==> src/rtl/clusterv_mem_arb_2x1.sv <==
// clusterv_mem_arb_2x1: two-initiator Wishbone arbiter with bus lock, round-robin tie-break and wait timeout
module clusterv_mem_arb_2x1 #(
    parameter int ADR_WIDTH = 32,
    parameter int DAT_WIDTH = 32,
    parameter int TIMEOUT   = 255
) (
    input  logic                   clock,
    input  logic                   reset,
    input  logic [ADR_WIDTH-1:0]   i0_adr,
    input  logic [DAT_WIDTH-1:0]   i0_dat_w,
    output logic [DAT_WIDTH-1:0]   i0_dat_r,
    input  logic                   i0_cyc,
    input  logic                   i0_stb,
    input  logic                   i0_we,
    input  logic [DAT_WIDTH/8-1:0] i0_sel,
    output logic                   i0_ack,
    output logic                   i0_err,
    input  logic [ADR_WIDTH-1:0]   i1_adr,
    input  logic [DAT_WIDTH-1:0]   i1_dat_w,
    output logic [DAT_WIDTH-1:0]   i1_dat_r,
    input  logic                   i1_cyc,
    input  logic                   i1_stb,
    input  logic                   i1_we,
    input  logic [DAT_WIDTH/8-1:0] i1_sel,
    output logic                   i1_ack,
    output logic                   i1_err,
    output logic [ADR_WIDTH-1:0]   t_adr,
    output logic [DAT_WIDTH-1:0]   t_dat_w,
    output logic                   t_cyc,
    output logic                   t_stb,
    output logic                   t_we,
    output logic [DAT_WIDTH/8-1:0] t_sel,
    input  logic [DAT_WIDTH-1:0]   t_dat_r,
    input  logic                   t_ack,
    input  logic                   t_err
);
    localparam logic [1:0]  IDLE      = 2'd0;
    localparam logic [1:0]  GNT0      = 2'd1;
    localparam logic [1:0]  GNT1      = 2'd2;
    localparam logic [15:0] TIMEOUT_W = 16'(TIMEOUT);
    localparam logic [15:0] CNT_MAX   = 16'hFFFF;

    logic [1:0]  state, state_nxt;
    logic        last_grant, last_grant_nxt;
    logic [15:0] wait_cnt, wait_cnt_nxt;
    logic        req0, req1, own1, own_cyc, own_stb;
    logic        gnt0, gnt1, active, timeout;

    assign req0    = i0_cyc & i0_stb;
    assign req1    = i1_cyc & i1_stb;
    assign own1    = (state == GNT1);
    assign own_cyc = own1 ? i1_cyc : i0_cyc;
    assign own_stb = own1 ? i1_stb : i0_stb;
    // An asserted reset forces IDLE-looking outputs even before the clock edge lands.
    assign gnt0    = reset & (state == GNT0);
    assign gnt1    = reset & (state == GNT1);
    assign active  = gnt0 | gnt1;
    assign timeout = active & own_cyc & (wait_cnt >= TIMEOUT_W);

    assign t_cyc   = active & own_cyc & ~timeout;
    assign t_stb   = active & own_stb & ~timeout;
    assign t_adr   = gnt0 ? i0_adr   : gnt1 ? i1_adr   : '0;
    assign t_dat_w = gnt0 ? i0_dat_w : gnt1 ? i1_dat_w : '0;
    assign t_we    = gnt0 ? i0_we    : gnt1 ? i1_we    : 1'b0;
    assign t_sel   = gnt0 ? i0_sel   : gnt1 ? i1_sel   : '0;

    // Error beats ack; a timeout synthesises an error and hides any late ack.
    assign i0_ack   = gnt0 & t_ack & ~t_err & ~timeout;
    assign i1_ack   = gnt1 & t_ack & ~t_err & ~timeout;
    assign i0_err   = gnt0 & (t_err | timeout);
    assign i1_err   = gnt1 & (t_err | timeout);
    assign i0_dat_r = t_dat_r;
    assign i1_dat_r = t_dat_r;

    // Next arbitration state: grant from IDLE, hold while locked, release on cyc drop or timeout.
    always_comb begin
        state_nxt      = state;
        last_grant_nxt = last_grant;
        wait_cnt_nxt   = wait_cnt;
        case (state)
            IDLE: begin
                wait_cnt_nxt = '0;
                if (req0 & req1)
                    state_nxt = last_grant ? GNT0 : GNT1;
                else if (req0)
                    state_nxt = GNT0;
                else if (req1)
                    state_nxt = GNT1;
            end
            GNT0, GNT1: begin
                if (!own_cyc || timeout) begin
                    state_nxt      = IDLE;
                    last_grant_nxt = own1;
                    wait_cnt_nxt   = '0;
                end else if (t_ack | t_err)
                    wait_cnt_nxt = '0;
                else if (own_stb && wait_cnt != CNT_MAX)
                    wait_cnt_nxt = wait_cnt + 16'd1;
            end
            default: state_nxt = IDLE;
        endcase
    end

    // Arbitration registers; last_grant resets to 1 so initiator 0 wins first contention.
    always_ff @(posedge clock) begin
        if (!reset) begin
            state      <= IDLE;
            last_grant <= 1'b1;
            wait_cnt   <= '0;
        end else begin
            state      <= state_nxt;
            last_grant <= last_grant_nxt;
            wait_cnt   <= wait_cnt_nxt;
        end
    end
endmodule

==> config.mk <==
export PLATFORM = asap7
export DESIGN_NAME = clusterv_mem_arb_2x1
export DESIGN_NICKNAME = d
export VERILOG_FILES = /design/src/rtl/clusterv_mem_arb_2x1.sv
export SDC_FILE = /design/constraint.sdc
export NUM_CORES = 1
export LEC_CHECK = 0
export ABC_AREA = 0
export BUFFER_PORTS_ARGS = -buffer_cell BUFx4_ASAP7_75t_R
export CORE_MARGIN = 0.75
export CORE_UTILIZATION = 35
export CORNER = BC
export CTS_BUF_LIST = BUFx4_ASAP7_75t_R BUFx8_ASAP7_75t_R BUFx16f_ASAP7_75t_R
export DETAILED_ROUTE_END_ITERATION = 10
export PLACE_DENSITY = 0.84
export SYNTH_ARGS = -nofsm -noshare
export SYNTH_HDL_FRONTEND = slang
export SYNTH_SLANG_ARGS = --single-unit
export TNS_END_PERCENT = 20
==> constraint.sdc <==
# times in ps, capacitances in fF
create_clock -name clock -period 310 [get_ports clock]
set_clock_uncertainty 15 [all_clocks]
set_input_delay 31 -clock clock [delete_from_list [all_inputs] [get_ports clock]]
set_output_delay 31 -clock clock [all_outputs]
set_load 1 [all_outputs]
[Word level (Yosys, flattened, before mapping)]
Cells that the tools add are included.
Cells by class
  divide/modulo/power cells: 0
  bitwise logic cells: 23
  shift-type cells: 0
  eq/ne operators: 6
  reduce and logical (&&, ||, !) cells: 9
  $add $sub $neg: 1
  magnitude comparators: 1
  muxes and demuxes: 20
  $mul: 0
Operators by type and width (count)
  32-bit 2-to-1 mux: 4
  16-bit 2-to-1 mux: 3
  16-bit case mux with 2 select lines: 1
  1-bit bitwise AND: 18
  16-bit by 1-bit adder with 16-bit output (second input constant): 1
  16-bit by 8-bit >= comparator with 1-bit output (second input constant): 1
  16-bit != test (second input constant): 1
  2-bit 2-to-1 mux: 5
  4-bit 2-to-1 mux: 2
  4-bit != test (second input constant): 2
  2-bit AND reduction: 3
  1-bit 2-to-1 mux: 4
  2-bit case mux with 2 select lines: 1
  1-bit bitwise OR: 3
  2-bit by 1-bit equality test with 1-bit output (second input constant): 1
  2-bit equality test (second input constant): 1
  2-bit zero test: 1
  2-bit != test (second input constant): 1
  1-bit NOT: 2
  2-bit nonzero test: 1
  2-bit OR reduction: 1
  1-bit logical AND: 1
  1-bit zero test: 1
  1-bit logical OR: 1
Storage, ports and cells
  memories: 0
  memory bits (read-only): 0
  input bits: 178
  RAM bits: 0
  output and inout bits: 139
  latch bits: 0
  flip-flop bits (word level): 19

[Longest topological paths before layout]
Gate-level depths: netlist (run 1).
  depth after elaboration: 8
  depth in mapped cells: 8
  mapped depth without buffers: 6

[Least setup slack after synthesis (run 1)]
OpenSTA, ideal clock, no wires.
  path type: register -> register
  from: register wait_cnt[1]
  to: register wait_cnt[10]
  setup time: 14.4 ps
  arrival time: 226.0 ps
  slack: 54.6 ps
  stages on the path, launching flop included: 9
  period minus slack after synthesis: 255.4 ps
  required time: 280.6 ps
  cells stage by stage: DFFHQNx1 > OR3x2 > OR5x1 > BUFx3 > AO221x1 > BUFx6f > AND3x2 > OR5x1 > AOI21x1
Between the ends
  word-level cells in the longest chain between the ends: 5
  elaborated cells between the ends (all ways): 12
RTL lines
  from (decl): line 45  | logic [15:0] wait_cnt, wait_cnt_nxt;
  from (signal assigned): line 113  | wait_cnt <= wait_cnt_nxt;
  16-bit by 1-bit adder with 16-bit output or 16-bit by 8-bit >= comparator with 1-bit output (tied branches): line 98, 58
  16-bit 2-to-1 mux or 1-bit bitwise AND (tied branches): line 97, 58
  16-bit 2-to-1 mux or 1-bit logical OR (tied branches): line 95, 91
  16-bit 2-to-1 mux or 4-bit != test (tied branches)
  16-bit case mux with 2 select lines or 2-bit AND reduction (tied branches)
Parallel ways exist; a longest one is shown, timed or not. The select of a mux whose other input is x is not followed.
A chain may end at the register's enable or synchronous reset.

[Worst setup path in the final report (run 1)]
  from: register state[0]
  to: output port t_adr[10]
Between the ends
  word-level cells in the longest chain between the ends: 4
  elaborated cells between the ends (all ways): 6
RTL lines
  from (decl): line 43  | logic [1:0] state, state_nxt;
  from (signal assigned): line 111  | state <= state_nxt;
  2-bit equality test: line 56  | assign gnt1 = reset & (state == GNT1);
  1-bit bitwise AND: line 56
  32-bit 2-to-1 mux: line 62  | assign t_adr = gnt0 ? i0_adr : gnt1 ? i1_adr : '0;
  32-bit 2-to-1 mux *: line 62
  to (decl): line 27  | output logic [ADR_WIDTH-1:0] t_adr,
Mark *: on every way between the ends. The rest lies on a longest branch, timed or not.

==> flow_metrics.py, run 1 <==
metrics = {
    "outcome": {
        "status": "finished, final reports clean",
    },
    "cts": {
        "cts_max_level": 1,
        "root_buffer": "BUFx4",
        "numCtsBuffers": 3,
        "clkSlewWorstSetupHoldPaths_ps": 17,
        "clockBufferDepth": 2,
        "clock-sinks": 19,
        "clock_latency_ps": 39,
        "cts_tree": "built",
    },
    "layout": {
        "num_antenna_cells": 0,
        "syn_to_final_growth_pct": 60.6,
        "nets": 611,
        "final_util_pct": 57.7,
        "drive_above_1_share_pct": 61.3,
    },
    "synth": {
        "syn_area_per_cell_um2": 0.106,
        "yosys-top-cells-area": "AO32x1 (27%), BUFx2 (21%), DFFHQNx1 (18%)",
        "synth.net_count": 470,
        "synth_area_um2": 31.0,
        "synth_top_cell_by_area": "AO32x1",
        "ys_warn_count": 1,
        "netlist-cell-type-count": 32,
        "synthCells": 292,
        "synth_top_area_share_pct": 26.7,
        "synth_seq_cells": 19,
        "seq_area_frac_synth_pct": 17.9,
    },
    "worst_hold_path": {
        "hold_path_class": "in -> reg",
    },
    "power_and_ir_drop": {
        "power_density_nw_per_um2": 5780,
        "p_leak_nw": 35.1,
        "peakVddDrop_mv": 2.74,
        "total_power_uw": 288,
    },
    "route": {
        "post-route-drc-count": 0,
        "viasPerCell": 7.82,
        "wirelength_mm": 1.50,
        "dr.max_layer_used": "M6",
        "routed-wl-m4_um": 257,
        "first_pass_iters": 4,
        "drtIter0Drc": 200,
        "drtAntennaViolNets": 0,
        "m3_wirelength_um": 636,
        "wire_per_inst_um": 3.00,
        "num_vias": 3910,
        "m2_length_um": 400,
    },
    "sta": {
        "drv_slew": 0,
        "finalSetupTns_ps": 0,
        "relSlewSlack_pct": 63.0,
        "setup_viol": 0,
        "min_period_ps": 304,
        "max_freq_ghz": 3.29,
        "period_share_pct": 98.2,
        "rsz0062_at_grt": "no",
        "fin_ws_ps": 5.68,
        "holdWs_ps": 10.5,
        "finalHoldViolCount": 0,
        "worstMarginPinSlew_ps": 118,
    },
    "die": {
        "core-area_um2": 86.3,
        "fp.dieArea_um2": 119,
        "die_w_um": 10.9,
        "boundaryPins": 317,
        "die_h_um": 10.9,
        "rows": 34,
        "initial_core_util_pct": 35.9,
    },
    "placed_design": {
        "gp_congestion": 0.589,
        "port_buffers": 220,
        "hpwl_mm": 1.25,
        "dp_slack_ps": 34.3,
    },
    "grt": {
        "grt_pass1_wl_mm": 2.13,
        "grt_pass1_vias": 3605,
        "grt_overflow": 0,
        "grt_max_degree": 72,
        "grt.total_usage_pct": 14.6,
    },
    "critical_path": {
        "arrival_ps": 258,
        "worst_ep_required_time_ps": 264,
        "endpoint_kind": "output port",
        "worstSetupPathType": "reg -> out",
        "cp-start-kind": "register",
        "critical_path_peak_fanout": 71,
    },
    "job": {
        "max_cap_viol_count": 0,
    },
}
==> cells in the mapped netlist <==
library cell / instances
AND4x2: 4
OAI22x1: 1
OR5x1: 3
AO32x1: 71
DFFHQNx1: 19
INVx1: 16
OR2x2: 2
AOI21x1: 5
BUFx2: 88
AND3x1: 14
AND5x1: 1
AO21x2: 1
BUFx3: 1
NOR2x1: 8
NAND2x1: 5
AO21x1: 5
AOI211x1: 3
AND3x2: 1
OR4x1: 7
NAND2x2: 1
AND4x1: 1
OAI21x1: 2
BUFx5: 1
AND2x2: 7
AO221x1: 1
OR3x1: 7
OA211x2: 4
OA21x2: 7
AND2x4: 1
OR3x4: 1
OR3x2: 3
BUFx6f: 1
==> through the flow <==
step / instance area [um2] / instances
2_1_floorplan: 31.0 / 292
3_3_place_gp: 49.1 / 493
3_5_place_dp: 49.1 / 493
4_1_cts: 49.7 / 499
5_1_grt: 49.8 / 500
6_report: 49.8 / 500
==> report_power, final <==
group | switching [mW] | internal [mW] | total, mW
combinational | 0.0446 | 0.0920 | 0.137
clock | 0.0315 | 0.0244 | 0.0559
sequential | 0.00175 | 0.0935 | 0.0952
==> cell usage in the layout, fill, tap and decap left out, types with 2 or more instances in the layout <==
cell type  synthesis  routed
AND2x2             7       7
AND3x1            14      14
AND4x2             4       4
AO21x1             5       5
AO32x1            71      71
AOI211x1           3       3
AOI21x1            5       5
BUFx3              1       4
BUFx4              0     223
BUFx6f             1       2
DFFHQNx1          19      19
INVx1             16      16
NAND2x1            5       5
NOR2x1             8       8
OA211x2            4       4
OA21x2             7       7
OAI21x1            2       2
OR2x2              2       2
OR3x1              7       7
OR3x2              3       3
OR4x1              7       7
OR5x1              3       2
==> area by class of cell <==
type | instances | area (um2)
fill | 476 | 36.5
timing repair buffer | 227 | 23.2
multi-input combinational | 166 | 18.0
sequential | 19 | 5.54
tap | 68 | 1.98
inverter | 16 | 0.700
clock buffer | 3 | 0.306
clock inverter | 1 | 0.0583
==> sequential cells by signal, indices dropped and copies added, names as in the netlist <==
signal and cells:
wait_cnt 16, state 2, last_grant 1
==> critical path, cell delays in order (launching register included) <==
cell and delay [ps]:
DFFHQNx1 54, INVx1 27, AND3x1 20, BUFx6f 17
AO32x1 45, BUFx4 20
==> per-layer routing <==
layer  global-route usage [%]  vias to the layer above
M5                       9.23                       48
M2                       24.6                     1881
M3                       26.9                      427
M4                       10.2                      192
M6                       2.60                        0
M1                          -                     1362
M7                          0                        -
==> cells by family (layout without fill, tap and decap cells) <==
logic type             Yosys count  after routing  share of synthesized area (%)
buffers and inverters          107            247                           24.1
and+or+nand+nor                 66             66                           20.5
DFF                             19             19                           17.9
AOI/OAI and AO/OA              100            100                           37.6
==> timing repair <==
action | in CTS | in global routing
cloned | 0 | 0
endpoints found under the setup margin | 4 | 2
hold buffers | 1 | 0
hold endpoints to repair | 1 | 0
setup buffers | 1 | 1
resized for setup | 2 | 0
==> path summary, 6_finish.rpt <==
| kind | endpoint | cells after the start | from | slack [ps] |
|---|---|---|---|---|
| setup / recovery | t_adr[10] | 5 | state[0]$_SDFFE_PN0P_ | 6 |
| hold / removal | last_grant$_SDFFE_PN1P_ | 3 | reset | 10 |
| setup reg to reg | wait_cnt[10]$_SDFFE_PN0P_ | 6 | wait_cnt[2]$_SDFFE_PN0P_ | 51 |
| hold reg to reg | wait_cnt[7]$_SDFFE_PN0P_ | 1 | wait_cnt[7]$_SDFFE_PN0P_ | 25 |
Power figures use the tool's default switching activity.
==> run 2, diff against run 1 <==
==> constraint.sdc (replaced) <==
# times in ps, capacitances in fF
create_clock -name clock -period 300 [get_ports clock]
set_clock_uncertainty 15 [all_clocks]
set_input_delay 30 -clock clock [delete_from_list [all_inputs] [get_ports clock]]
set_output_delay 30 -clock clock [all_outputs]
set_load 1 [all_outputs]
==> run 2 against run 1 <==
  * Routed wire length grew 3.4%
  * Utilization did not move
  * Sequential power grew 3.6%
  * First-iteration DRC count decreased by 34%
  * Largest power group unchanged
==> flow_metrics.py, run 2 (synthesized netlist as in run 1, its figures left out) <==
metrics = {
    "outcome": {
        "status": "finished, final reports clean",
    },
    "route": {
        "viasPerCell": 7.93,
        "drtAntennaViolNets": 0,
        "m2_length_um": 400,
        "routed-wl-m4_um": 284,
        "wirelength_mm": 1.55,
        "m3_wirelength_um": 645,
        "drtIter0Drc": 132,
        "first_pass_iters": 4,
        "post-route-drc-count": 0,
        "num_vias": 3950,
        "wire_per_inst_um": 3.11,
    },
    "layout": {
        "drive_above_1_share_pct": 61.4,
        "syn_to_final_growth_pct": 60.6,
        "mostFrequentLayoutCell": "BUFx4",
        "largest_reg_flops": 16,
        "multi_input_area_um2": 18.1,
        "final_util_pct": 57.7,
        "design_area_um2": 49.8,
        "layout.cells.non_filler": 498,
        "num_antenna_cells": 0,
        "seq_area_um2": 5.55,
        "nets": 609,
        "final.fill_count": 493,
        "final_cell_mix": "BUFx4 (223), AO32x1 (71), DFFHQNx1 (18), INVx1 (16), AND3x1 (14)",
        "regMostFlops": "wait_cnt",
        "reg_top3": "wait_cnt (16), state (2), last_grant (1)",
    },
    "cts": {
        "root_buffer": "BUFx4",
        "cts_max_level": 1,
        "clockBufferDepth": 2,
        "clkSlewWorstSetupHoldPaths_ps": 17,
        "clock_latency_ps": 39,
        "clock-sinks": 19,
        "cts_tree": "built",
        "numCtsBuffers": 3,
        "cts_setup_buffers": 0,
    },
    "critical_path": {
        "critical_path_peak_fanout": 38,
        "r2r-end": "wait_cnt[1]$_SDFFE_PN0P_",
        "worstSetupPathType": "reg -> out",
        "reg2reg_depth": 7,
        "arrival_ps": 249,
        "r2r_start": "wait_cnt[1]$_SDFFE_PN0P_",
        "reg2reg_slack_ps": 39,
        "cp-start-kind": "register",
        "worst_ep_required_time_ps": 255,
        "endpoint_kind": "output port",
    },
    "worst_hold_path": {
        "hold_path_end": "wait_cnt[15]$_SDFFE_PN0P_",
        "hp-start": "reset",
        "hold_path_class": "in -> reg",
        "hold_depth": 3,
    },
    "sta": {
        "relSlewSlack_pct": 69.9,
        "setup_viol": 0,
        "min_period_ps": 294,
        "rsz0062_at_grt": "yes",
        "period_share_pct": 98.0,
        "finalHoldViolCount": 0,
        "finalSetupTns_ps": 0,
        "fin_ws_ps": 6.08,
        "max_freq_ghz": 3.40,
        "drv_slew": 0,
        "holdWs_ps": 10.3,
        "worstMarginPinSlew_ps": 96.2,
    },
    "die": {
        "initial_core_util_pct": 35.9,
        "die_w_um": 10.9,
        "boundaryPins": 317,
        "fp.dieArea_um2": 119,
        "core-area_um2": 86.3,
        "die_h_um": 10.9,
        "rows": 34,
    },
    "placed_design": {
        "dp_slack_ps": 38.4,
        "dpl_cell_area_um2": 49.2,
        "place_inst": 493,
        "port_buffers": 220,
        "gp_congestion": 0.590,
        "hpwl_mm": 1.30,
    },
    "grt": {
        "grt.total_usage_pct": 15.1,
        "grt_overflow": 0,
        "grt_pass1_wl_mm": 2.19,
        "grt_pass1_vias": 3670,
        "grt_max_degree": 80,
    },
    "job": {
        "max_cap_viol_count": 0,
    },
    "power_and_ir_drop": {
        "p_leak_nw": 35.1,
        "peakVddDrop_mv": 2.01,
        "total_power_uw": 298,
        "power_density_nw_per_um2": 5980,
    },
}
run 2: cell types whose count changed in the layout (fill, tap and decap cells not counted):
cell,previous run,this run
OR5x2,1,0
OR5x1,2,3
BUFx6f,2,3
NAND2x2,1,2
AND2x4,1,2
AND2x2,7,6
DFFHQNx2,0,1
DFFHQNx1,19,18
NAND2x1,5,4
BUFx3,4,1
run 2: worst max-delay path by stage:
stage / slack (ps) / cells past startpoint / to / startpoint
after global routing: -0.05 / 6 / i0_ack / wait_cnt[1]$_SDFFE_PN0P_
after detailed placement: 38 / 7 / wait_cnt[1]$_SDFFE_PN0P_ / wait_cnt[1]$_SDFFE_PN0P_
final: 6 / 5 / t_adr[14] / state[1]$_SDFFE_PN0P_
after CTS: 0.1 / 6 / i0_ack / wait_cnt[1]$_SDFFE_PN0P_
after global placement: 45 / 7 / wait_cnt[1]$_SDFFE_PN0P_ / wait_cnt[1]$_SDFFE_PN0P_
after floorplan: 45 / 8 / wait_cnt[10]$_SDFFE_PN0P_ / wait_cnt[1]$_SDFFE_PN0P_
run 2: per-layer routing:
metal / GRT usage, % / up-vias / share of wire (%)
M7: 0 / - / 0
M6: 2.60 / 2 / 1.7
M4: 11.3 / 203 / 18
M1: - / 1358 / -
M3: 26.6 / 466 / 42
M2: 24.9 / 1874 / 26
M5: 10.8 / 47 / 12
run 2: layout make-up:
type,count,share of cell area [%]
Clock inverter,1,0.117
Multi-Input combinational cell,166,36.4
Tap cell,68,3.98
Clock buffer,3,0.615
Sequential cell,19,11.2
Inverter,16,1.41
Timing Repair Buffer,225,46.3
run 2: where the power goes:
part	switching (mW)	internal (mW)	total (mW)	leakage, nW
Combinational	0.0466	0.0951	0.142	31.7
Clock	0.0320	0.0252	0.0572	0.261
Sequential	0.00187	0.0967	0.0986	3.14
Total	0.0805	0.217	0.298	35.1
run 2: timing repair:
| item | 4_1_cts | 5_1_grt |
|---|---|---|
| gates resized for setup | 0 | 4 |
| hold endpoints to repair | 1 | 0 |
| hold buffers | 1 | 0 |
| endpoints found under the setup margin | 0 | 39 |
run 2: worst max-delay path: stages, from the launching register on:
cell,delay (ps)
DFFHQNx1,57
INVx1,24
AND2x4,32
BUFx6f,28
AO32x1,31
BUFx4,20
==> run 3, diff against run 2 <==
--- a/config.mk
+++ b/config.mk
@@ -7,12 +7,15 @@
 export LEC_CHECK = 0
 export ABC_AREA = 0
 export BUFFER_PORTS_ARGS = -buffer_cell BUFx4_ASAP7_75t_R
+export CELL_PAD_IN_SITES_DETAIL_PLACEMENT = 1
+export CELL_PAD_IN_SITES_GLOBAL_PLACEMENT = 1
 export CORE_MARGIN = 0.75
-export CORE_UTILIZATION = 35
+export CORE_UTILIZATION = 22
 export CORNER = BC
-export CTS_BUF_LIST = BUFx4_ASAP7_75t_R BUFx8_ASAP7_75t_R BUFx16f_ASAP7_75t_R
+export CTS_BUF_LIST = BUFx2_ASAP7_75t_R BUFx4_ASAP7_75t_R BUFx8_ASAP7_75t_R
 export DETAILED_ROUTE_END_ITERATION = 10
-export PLACE_DENSITY = 0.84
+export PLACE_DENSITY_LB_ADDON = 0.1
+export SKIP_LAST_GASP = 1
 export SYNTH_ARGS = -nofsm -noshare
 export SYNTH_HDL_FRONTEND = slang
 export SYNTH_SLANG_ARGS = --single-unit
==> run 3 against run 2 <==
  * Non-clock buffer count rose by 1
  * Register-to-register slack better by 5 ps
  * Via count decreased by 3.2%
  * Combinational power down 3%
  * First-iteration DRC count is 1.5% lower
  * Global-route usage is 6.1 points lower
  * Clock-buffer cell count grew 1
  * Clock power is 4.5% higher
  * Sequential power barely moved
  * Die area grew 50%
  * Setup slack gained 0.58 ps
==> flow_metrics.py, run 3 (synthesized netlist as in run 1, its figures left out) <==
metrics = {
    "layout": {
        "syn_to_final_growth_pct": 62.3,
        "final_util_pct": 36.6,
        "design_area_um2": 50.3,
        "largest_reg_flops": 16,
        "final_cell_mix": "BUFx4 (223), AO32x1 (71), DFFHQNx1 (19), INVx1 (16), AND3x1 (14)",
        "regMostFlops": "wait_cnt",
        "nets": 610,
        "reg_top3": "wait_cnt (16), state (2), last_grant (1)",
        "mostFrequentLayoutCell": "BUFx4",
        "layout.cells.non_filler": 517,
        "num_antenna_cells": 0,
        "drive_above_1_share_pct": 61.0,
    },
    "route": {
        "drtAntennaViolNets": 0,
        "viasPerCell": 7.39,
        "first_pass_iters": 4,
        "drtIter0Drc": 130,
        "num_vias": 3822,
        "wirelength_mm": 1.40,
        "post-route-drc-count": 0,
        "wire_per_inst_um": 2.70,
    },
    "grt": {
        "grt_max_degree": 72,
        "grt_overflow": 0,
        "grt_pass1_vias": 3558,
        "grt.total_usage_pct": 9.02,
        "grt_pass1_wl_mm": 2.03,
    },
    "critical_path": {
        "arrival_ps": 248,
        "worst_ep_required_time_ps": 255,
        "reg2reg_slack_ps": 44,
        "endpoint_kind": "output port",
        "cp-start-kind": "register",
        "critical_path_peak_fanout": 69,
        "worstSetupPathType": "reg -> out",
    },
    "placed_design": {
        "hpwl_mm": 1.10,
        "gp_congestion": 0.574,
        "dpl_cell_area_um2": 49.7,
        "dp_slack_ps": 37.4,
        "place_inst": 511,
        "port_buffers": 220,
    },
    "sta": {
        "period_share_pct": 97.8,
        "worstMarginPinSlew_ps": 96.8,
        "holdWs_ps": 1.14,
        "drv_slew": 0,
        "finalHoldViolCount": 0,
        "fin_ws_ps": 6.65,
        "min_period_ps": 293,
        "rsz0062_at_grt": "no",
        "relSlewSlack_pct": 69.7,
        "setup_viol": 0,
        "max_freq_ghz": 3.41,
        "finalSetupTns_ps": 0,
    },
    "outcome": {
        "status": "finished, final reports clean",
    },
    "cts": {
        "cts_max_level": 1,
        "numCtsBuffers": 3,
        "clkSlewWorstSetupHoldPaths_ps": 17,
        "cts_tree": "built",
        "cts_hold_buffers": 0,
        "root_buffer": "BUFx4",
        "clock-sinks": 19,
        "clockBufferDepth": 2,
        "clock_latency_ps": 39,
    },
    "power_and_ir_drop": {
        "power_density_nw_per_um2": 5900,
        "p_leak_nw": 35.2,
        "peakVddDrop_mv": 1.89,
        "total_power_uw": 296,
    },
    "die": {
        "core-area_um2": 137,
        "initial_core_util_pct": 22.6,
        "die_h_um": 13.4,
        "boundaryPins": 317,
        "rows": 43,
        "fp.dieArea_um2": 179,
        "die_w_um": 13.4,
    },
    "job": {
        "max_cap_viol_count": 0,
    },
    "worst_hold_path": {
        "hold_path_class": "in -> reg",
    },
}
-- run 3: cell types whose count changed in the layout (fill, tap and decap cells not counted), sizes merged --
cell and change:
BUF +2, INV -1
-- run 3: area by class of cell --
cell class	instances	area (um2)
clock buffer	4	0.379
fill	880	87.0
inverter	16	0.700
multi-input combinational	166	18.0
sequential	19	5.54
tap	86	2.51
timing repair buffer	226	23.2
-- run 3: what timing repair did --
item	CTS	global route
resized for setup	1	0
pin swaps	0	1
setup endpoints to repair	4	4
setup buffers	0	2
-- run 3: final timing paths --
path                                  from                       end  cells after the start
hold / removal                       reset   last_grant$_SDFFE_PN1P_                      2
setup / recovery     state[1]$_SDFFE_PN0P_                  t_sel[0]                      5
setup reg to reg  wait_cnt[1]$_SDFFE_PN0P_  wait_cnt[1]$_SDFFE_PN0P_                      7
hold reg to reg   wait_cnt[7]$_SDFFE_PN0P_  wait_cnt[7]$_SDFFE_PN0P_                      1
-- run 3: worst max-delay path, stage by stage, from the launching register on --
cell and delay, ps:
DFFHQNx1 58, INVx1 23, AND2x2 26, BUFx6f 24, AO32x1 36, BUFx4 19
-- run 3: power by group --
group	internal (mW)	switching, mW
Combinational	0.0946	0.0436
Clock	0.0284	0.0314
Sequential	0.0966	0.00182
Total	0.220	0.0769
-- run 3: per-layer routing --
layer / vias to the layer above / GRT usage, % / wire length (um)
M5: 41 / 3.09 / 89
M7: - / 0 / 0
M6: 4 / 1.16 / 15
M1: 1360 / - / -
M3: 343 / 15.6 / 563
M2: 1902 / 19.5 / 506
M4: 172 / 5.69 / 222
